===== src/rtl/validation_checker_tol_compare.sv =====
`default_nettype none
`timescale 1ns/1ps
// ============================================================================
// Module   : tol_compare
// Brief    : Signed |pred - exp| <= unsigned tolerance, purely combinational.
// Revision : 1.0 - initial release
// ============================================================================
module tol_compare #(
    parameter int DATA_W = 16
) (
    input  wire logic [DATA_W-1:0] pred_data,
    input  wire logic [DATA_W-1:0] exp_data,
    input  wire logic [DATA_W-1:0] tol,
    output logic                   match
);
    logic [DATA_W:0] diff;
    logic [DATA_W:0] abs_diff;

    // One extra bit keeps -32768 vs 32767 (diff 65535) from overflowing.
    assign diff     = {pred_data[DATA_W-1], pred_data} - {exp_data[DATA_W-1], exp_data};
    assign abs_diff = diff[DATA_W] ? (~diff + (DATA_W+1)'(1)) : diff;
    assign match    = (abs_diff <= {1'b0, tol});

endmodule : tol_compare
`default_nettype wire


===== config.mk =====
export PLATFORM = ihp-sg13g2
export DESIGN_NAME = tol_compare
export DESIGN_NICKNAME = d
export VERILOG_FILES = /design/src/rtl/validation_checker_tol_compare.sv
export SDC_FILE = /design/constraint.sdc
export NUM_CORES = 1
export LEC_CHECK = 0
export ABC_CLOCK_PERIOD_IN_PS = 3750
export BUFFER_PORTS_ARGS = -buffer_cell sg13g2_buf_2
export CORE_UTILIZATION = 62
export DETAILED_ROUTE_END_ITERATION = 12
export MAX_ROUTING_LAYER = Metal4
export PLACE_DENSITY = 0.95
export SLEW_MARGIN = 40
export SYNTH_ARGS = -nofsm -noshare
export SYNTH_HDL_FRONTEND = slang
export SYNTH_SLANG_ARGS = --single-unit
export TNS_END_PERCENT = 100

===== constraint.sdc =====
create_clock -name vclk -period 3.75
set_input_delay 0.75 -clock vclk [all_inputs]
set_output_delay 0.75 -clock vclk [all_outputs]
set_load 0.02 [all_outputs]

After elaboration in Yosys (flattened, before gate mapping)
Cells that the tools add are included.
{"block": "op_classes", "addsub": 2, "order_cmp": 1, "muxes": 1, "bitwise": 1}
{"op": "$add A17 B1 Y17 const B", "count": 1}
{"op": "$le A17 B16 Y1", "count": 1}
{"op": "$mux W17", "count": 1}
{"op": "$not A17 Y17", "count": 1}
{"op": "$sub A16 B16 Y17", "count": 1}
{"block": "word_totals", "ff_bits": 0, "input_bits": 48, "out_inout_bits": 1, "wordCells": 5}

Depth between registers and ports, before layout
Gate-level depths: netlist of the first run.
{"block": "depth", "ltp_word": 5, "depth_mapped": 19, "ltp_nobuf": 14}

Worst setup path before layout of the first run
OpenSTA, ideal clock, no wires.
{"block": "synth_timing", "path_kind": "input to output", "start": "input exp_data[0]", "end": "output match", "t_arrival_ns": 3.020, "required_ns": 3.000, "setup_slack_ns": -0.020, "stages": 17, "path_buffers": 4, "path_cell_list": "nor2b_1 > buf_4 > o21ai_1 > a221oi_1 > buf_4 > or3_1 > and3_1 > buf_1 > or4_1 > a221oi_1 > and3_1 > buf_8 > and2_2 > mux2_2 > o21ai_1 > a21oi_1 > nor4_1"}
{"block": "synth_between", "elab_chain_len": 5}
{"element": "from (decl)", "line_no": "12", "source": "input wire logic [DATA_W-1:0] exp_data,"}
{"element": "$sub A16 B16 Y17 (*)", "line_no": "20", "source": "assign diff = {pred_data[DATA_W-1], pred_data} - {exp_data[DATA_W-1], exp_data};"}
{"element": "$not A17 Y17", "line_no": "21", "source": "assign abs_diff = diff[DATA_W] ? (~diff + (DATA_W+1)'(1)) : diff;"}
{"element": "$add A17 B1 Y17", "line_no": "21"}
{"element": "$mux W17 (*)", "line_no": "21"}
{"element": "$le A17 B16 Y1 (*)", "line_no": "22", "source": "assign match = (abs_diff <= {1'b0, tol});"}
{"element": "to (decl)", "line_no": "14", "source": "output logic match"}
Every way passes the cells marked *; elsewhere a longest branch is shown, timed or not.

Worst setup path after layout of the first run
Ends and elaborated chain as after synthesis.

==> impl_metrics.yaml, run 1 <==
timing:
  final.hold.worst_slack_ns: 1.77
  timing.final.crit_share_pct: 105
  final-max-slew-violation-count: 0
  final-hold-violation-count: 0
  maxSlewHeadroom_pct: 87.7
  report.final.setup_viol: 1
  fmax_mhz: 253
  tightest_slew_ns: 0.309
  setup_repair_after_global_routing_missed_its_margin: "true"
  setup_slack_ns: -0.205
  drv_fanout: 0
  finalWorstPathRequiredPeriod_ns: 3.95
final_layout:
  final-instance-count-excl-fill: 472
  areaGrowthSynthToFinish_pct: 22.3
  final_util_pct: 79.9
  nFlopsAndLatches: 0
  postLayoutCellArea_um2: 4720
  final_layout_size_suffix_gt1_share_pct: 16.5
  diodes_inserted: 0
  mostFrequentLayoutCell: "buf_2"
  fillerInstances: 251
  design.final.nets: 522
  num-clock-buffers: 0
  register_area_um2: 0
  multi_input_area_um2: 3640
  most-common-layout-cells: "buf_2 (54), buf_1 (47), nand2_1 (33)"
power:
  power_consumption_uw: 338
  power.internal_uw: 145
  power_density_relative_to_cell_area_nw_per_um2: 71.5
  top_contributor_to_total_power: "combinational logic"
  power.sequential.fraction_pct: 0
  pwr.group.sequential_uw: 0
  combinationalPowerShare_pct: 100.0
  swShare_pct: 57.1
  total_leakage_power_nw: 111
  comb_power_uw: 338
  peakVddDrop_v: 0.00128
  power.switching_uw: 193
synth:
  synth-warning-count: 1
  synth-compound-area-share_pct: 28.8
  synthMuxAreaShare_pct: 2.39
  syn_area_per_cell_um2: 10.0
  post_synth_and_or_nand_nor_area_fraction_pct: 50.4
  post_synth_num_cell_types: 35
  post_syn_instances: 385
  post_synth_instance_area_um2: 3860
  dominant_combinational_cell_family_by_area_after_synthesis: "simple AND/OR/NAND/NOR gates"
  synth.yosys.seq_area_share_pct: 0
  synthXorXnorAreaFrac_pct: 10.5
  syn_nets: 433
clocking:
  postCtsHoldBufs: 0
routing:
  finalWirelength_mm: 11.5
  drc: 0
  dr_wl_cell_um: 24.3
  initial_drc_count: 389
  vias: 3501
  drtAntennaViolNets: 0
  first_pass_iters: 4
  via_per_inst: 7.42
global_route:
  initial_antenna_violation_count: 0
  number_of_global_route_vias_before_repair: 2889
  global_route.overflow_total: 0
  track_usage_pct: 14.2
  grt_max_degree: 9
  grt_pass1_wl_mm: 16.1
worst_setup_path:
  slowest_stage: "a221oi_1"
  worst_ep_required_ns: 3.00
  timing.critical_path.buf_inv: 5
  critical_path.max_stage_delay_ns: 0.30
  timing.critical_path.cells: "buf_16 > nor2b_2 > o21ai_1 > a221oi_1 > buf_2 > or3_1 > a221oi_1 > buf_1 > nor4_1 > o21ai_1 > o21ai_1 > nor4_2 > a221oi_1 > a221oi_1 > inv_1 > a221oi_1 > nor4_2 > buf_2"
  critPathKind: "in -> out"
  setup.worst_path.end_class: "output port"
  cp_data_arrival_time_ns: 3.20
  crit_top_cell: "a221oi_1"
  path_delay_family: "compound AO/OA/AOI/OAI gates"
  crit_path_start_kind: "input pin"
  path_max_fanout: 5
floorplan:
  die_width_um: 114
  floorplan.initialDensity_pct: 65.3
  die_height_um: 114
  rows: 20
  tapcell.inserted: 0
  core_um2: 5910
  design.die.area_um2: 13000
  ioPinCount: 49
placed_design:
  dp_wirelength_mm: 8.31
  gp_congestion: 0.588
  place_area_um2: 4430
  numPlacedInstances: 456
  buffer_ports.inserted: 49
status:
  outcome: "complete, but fails checks"
  violations_in_the_final_reports: "negative setup slack"
worst_hold_path:
  timing.hold.worst.class: "in -> out"
flow_run:
  maxCapViolations: 0
[area by class of cell]
cell class / instances / share of cell area [%]
inverters: 21 / 2.42
repair buffers: 106 / 20.5
multi-input cells: 345 / 77.0
[repair_timing]
action                     CTS  global route
resized for setup            5            18
setup buffers                9             8
setup endpoints to repair    1             1
hold endpoints to repair     0             0
pin swaps                    8            25
[worst min-delay path, delay by kind of cell]
kind                   cells  cell delay [ns]
and+or+nand+nor            1             0.05
AOI/OAI and AO/OA          1             0.06
buffers and inverters      2             0.16
[cells in the mapped netlist, drive strengths merged]
cell type  number  area [um^2]
nor2b          13          118
nor3           19          172
and4            4         58.1
or2            10         92.5
nor4           11          120
nor2           33          243
or3             8          103
xnor2          20          290
and2           12          111
nand3          22          200
a21o           15          191
o21ai          30          272
mux2            5         92.5
inv            21          114
a221oi         23          334
a21oi          26          241
a22oi           7         75.9
nand3b          3         38.1
xor2            8          116
and3            5         63.5
nand2          33          240
or4             4         58.1
nand2b         25          232
nand4           9         98.0
buf            19          191
[per-stage QoR]
step / setup slack, ns / setup TNS [ns]
after floorplan: 0.0792 / 0
after global placement: -0.0132 / -0.0132
after detailed placement: -0.122 / -0.122
after CTS: 0.00582 / 0
after global routing: -0.329 / -0.329
final: -0.205 / -0.205
[power groups by stage]
stage | logic (mW) | registers, mW | clock network, mW
4_1_cts | 0.305 | 0 | 0
5_1_grt | 0.365 | 0 | 0
3_5_place_dp | 0.297 | 0 | 0
2_1_floorplan | 0.218 | 0 | 0
3_3_place_gp | 0.280 | 0 | 0
[routing by layer]
metal / GRT usage [%] / routed length (um)
Metal5: - / 0
Metal4: 0 / 1910
Metal3: 14.1 / 4270
Metal2: 28.5 / 5300
[worst paths after layout]
path | startpoint | depth (start not counted) | to
worst max-delay path | exp_data[0] | 18 | match
worst min-delay path | tol[15] | 4 | match
[kinds of logic after synthesis]
family / count (synthesis)
buf+inv: 40
compound gates: 101
mux: 5
simple gates: 211
xor+xnor: 28
No activity file was read; power rests on OpenSTA's default activity.
==> inputs of run 2 (changes only) <==
--- a/config.mk
+++ b/config.mk
@@ -6,7 +6,7 @@
 export NUM_CORES = 1
 export LEC_CHECK = 0
 export ABC_CLOCK_PERIOD_IN_PS = 3750
-export BUFFER_PORTS_ARGS = -buffer_cell sg13g2_buf_2
+export BUFFER_PORTS_ARGS = -buffer_cell sg13g2_buf_4
 export CORE_UTILIZATION = 62
 export DETAILED_ROUTE_END_ITERATION = 12
 export MAX_ROUTING_LAYER = Metal4
==> run 2 against run 1 <==
Compared with the run above:
- the run still ends with negative setup slack unresolved
- sequential share of layout area stayed put
- non-clock buffer count stayed put
- cell area grew 4.5%
- count of clock-buffer cells in the layout stayed put
- total power shrank 2.9%
- utilization is 3.6 points higher
- wire length shrank 16%
- worst setup slack better by 0.19 ns
- critical path depth decreased by 1
- die area did not move
- critical path type unchanged
- largest cell class unchanged
- highest routed layer unchanged
==> impl_metrics.yaml, run 2 (synthesis results as in run 1) <==
final_layout:
  diodes_inserted: 0
  register_area_um2: 0
  final_layout_size_suffix_gt1_share_pct: 16.3
  design.final.nets: 522
  final_util_pct: 83.4
  mostFrequentLayoutCell: "buf_4"
  most-common-layout-cells: "buf_4 (48), buf_1 (46), nand2_1 (33)"
  areaGrowthSynthToFinish_pct: 27.7
  fillerInstances: 236
  multi_input_area_um2: 3640
  num-clock-buffers: 0
  nFlopsAndLatches: 0
timing:
  maxSlewHeadroom_pct: 87.4
  timing.final.crit_share_pct: 100
  tightest_slew_ns: 0.317
  setup_slack_ns: -0.0111
  drv_fanout: 0
  final-hold-violation-count: 0
  final-max-slew-violation-count: 0
  setup_repair_after_global_routing_missed_its_margin: "true"
  fmax_mhz: 266
  finalWorstPathRequiredPeriod_ns: 3.76
  report.final.setup_viol: 1
power:
  power.switching_uw: 177
  power_density_relative_to_cell_area_nw_per_um2: 66.5
  power.internal_uw: 151
  power_consumption_uw: 328
  peakVddDrop_v: 0.000927
  top_contributor_to_total_power: "combinational logic"
  total_leakage_power_nw: 102
  comb_power_uw: 328
  combinationalPowerShare_pct: 100.0
  swShare_pct: 53.9
  power.sequential.fraction_pct: 0
  pwr.group.sequential_uw: 0
status:
  outcome: "complete, but fails checks"
  violations_in_the_final_reports: "negative setup slack"
floorplan:
  design.die.area_um2: 13000
  floorplan.initialDensity_pct: 65.3
  tapcell.inserted: 0
  core_um2: 5910
  die_height_um: 114
  ioPinCount: 49
  die_width_um: 114
  rows: 20
routing:
  finalWirelength_mm: 9.65
  drtAntennaViolNets: 0
  first_pass_iters: 5
  drc: 0
  dr_wl_cell_um: 20.5
  wl_metal3_mm: 3.88
  wl_metal2_mm: 5.00
  vias: 3150
  detailed_routed_wire_length_on_metal4_um: 769
  initial_drc_count: 332
  via_per_inst: 6.67
placed_design:
  gp_congestion: 0.586
  dp_wirelength_mm: 8.03
  dp_worst_setup_slack_ns: -0.0947
  buffer_ports.inserted: 49
worst_setup_path:
  cp_data_arrival_time_ns: 3.01
  crit_path_start_kind: "input pin"
  slowest_stage: "and3_2"
  worst_ep_required_ns: 3.00
  crit_top_cell: "a221oi_1"
  timing.critical_path.cells: "buf_8 > nor2b_2 > o21ai_1 > a221oi_1 > buf_2 > or3_1 > buf_1 > a221oi_1 > nor4_2 > a221oi_1 > and3_2 > and2_2 > mux2_2 > o21ai_1 > a21oi_1 > nor4_2 > buf_4"
  critPathKind: "in -> out"
  setup.worst_path.end_class: "output port"
  critical_path.max_stage_delay_ns: 0.20
  path_max_fanout: 5
worst_hold_path:
  timing.hold.worst.class: "in -> out"
global_route:
  number_of_global_route_vias_before_repair: 2878
  global_route.overflow_total: 0
  grt_pass1_wl_mm: 15.5
  grt_max_degree: 9
  track_usage_pct: 13.6
  initial_antenna_violation_count: 0
flow_run:
  maxCapViolations: 0
[run 2: per-stage QoR]
stage               hold slack [ns]  area, um^2  std cells  TNS, ns
floorplan                      1.61        3880        385        0
global placement               1.74        4740        461        0
detailed placement             1.75        4740        461  -0.0947
CTS                            1.75        4780        462        0
global route                   1.76        4940        472   -0.226
finish                         1.75        4940        472  -0.0111
[run 2: final timing paths]
path,endpoint,cells past startpoint,from,slack [ns]
setup / recovery,match,17,exp_data[0],-0.01
hold / removal,match,4,tol[15],1.75
[run 2: layout make-up]
| type | instances | share of cell area (%) |
|---|---|---|
| inverter | 21 | 2.32 |
| timing repair buffer | 106 | 24.0 |
| multi-input combinational | 345 | 73.7 |
[run 2: critical path: cells and delay by family]
| kind | cells | cell delay (ns) |
|---|---|---|
| simple gates | 6 | 0.85 |
| compound gates | 6 | 0.83 |
| buf+inv | 4 | 0.39 |
| mux | 1 | 0.18 |
[run 2: layer usage]
metal | track usage (%) | up-vias | share of wire (%)
Metal2 | 26.0 | 1392 | 52
Metal5 | - | - | 0
Metal3 | 14.0 | 188 | 40
Metal1 | - | 1570 | -
Metal4 | 0.560 | 0 | 8.0
[run 2: what timing repair did]
item / in CTS / in global routing
hold buffers: 0 / 0
gates resized for setup: 5 / 11
setup buffers: 1 / 10
setup endpoints to repair: 1 / 1
pin swaps: 2 / 26
[run 2: power by group through the flow]
| stage | Clock (mW) | Sequential (mW) | Combinational [mW] |
|---|---|---|---|
| global placement | 0 | 0 | 0.296 |
| floorplan | 0 | 0 | 0.218 |
| CTS | 0 | 0 | 0.312 |
| global route | 0 | 0 | 0.358 |
| detailed placement | 0 | 0 | 0.307 |
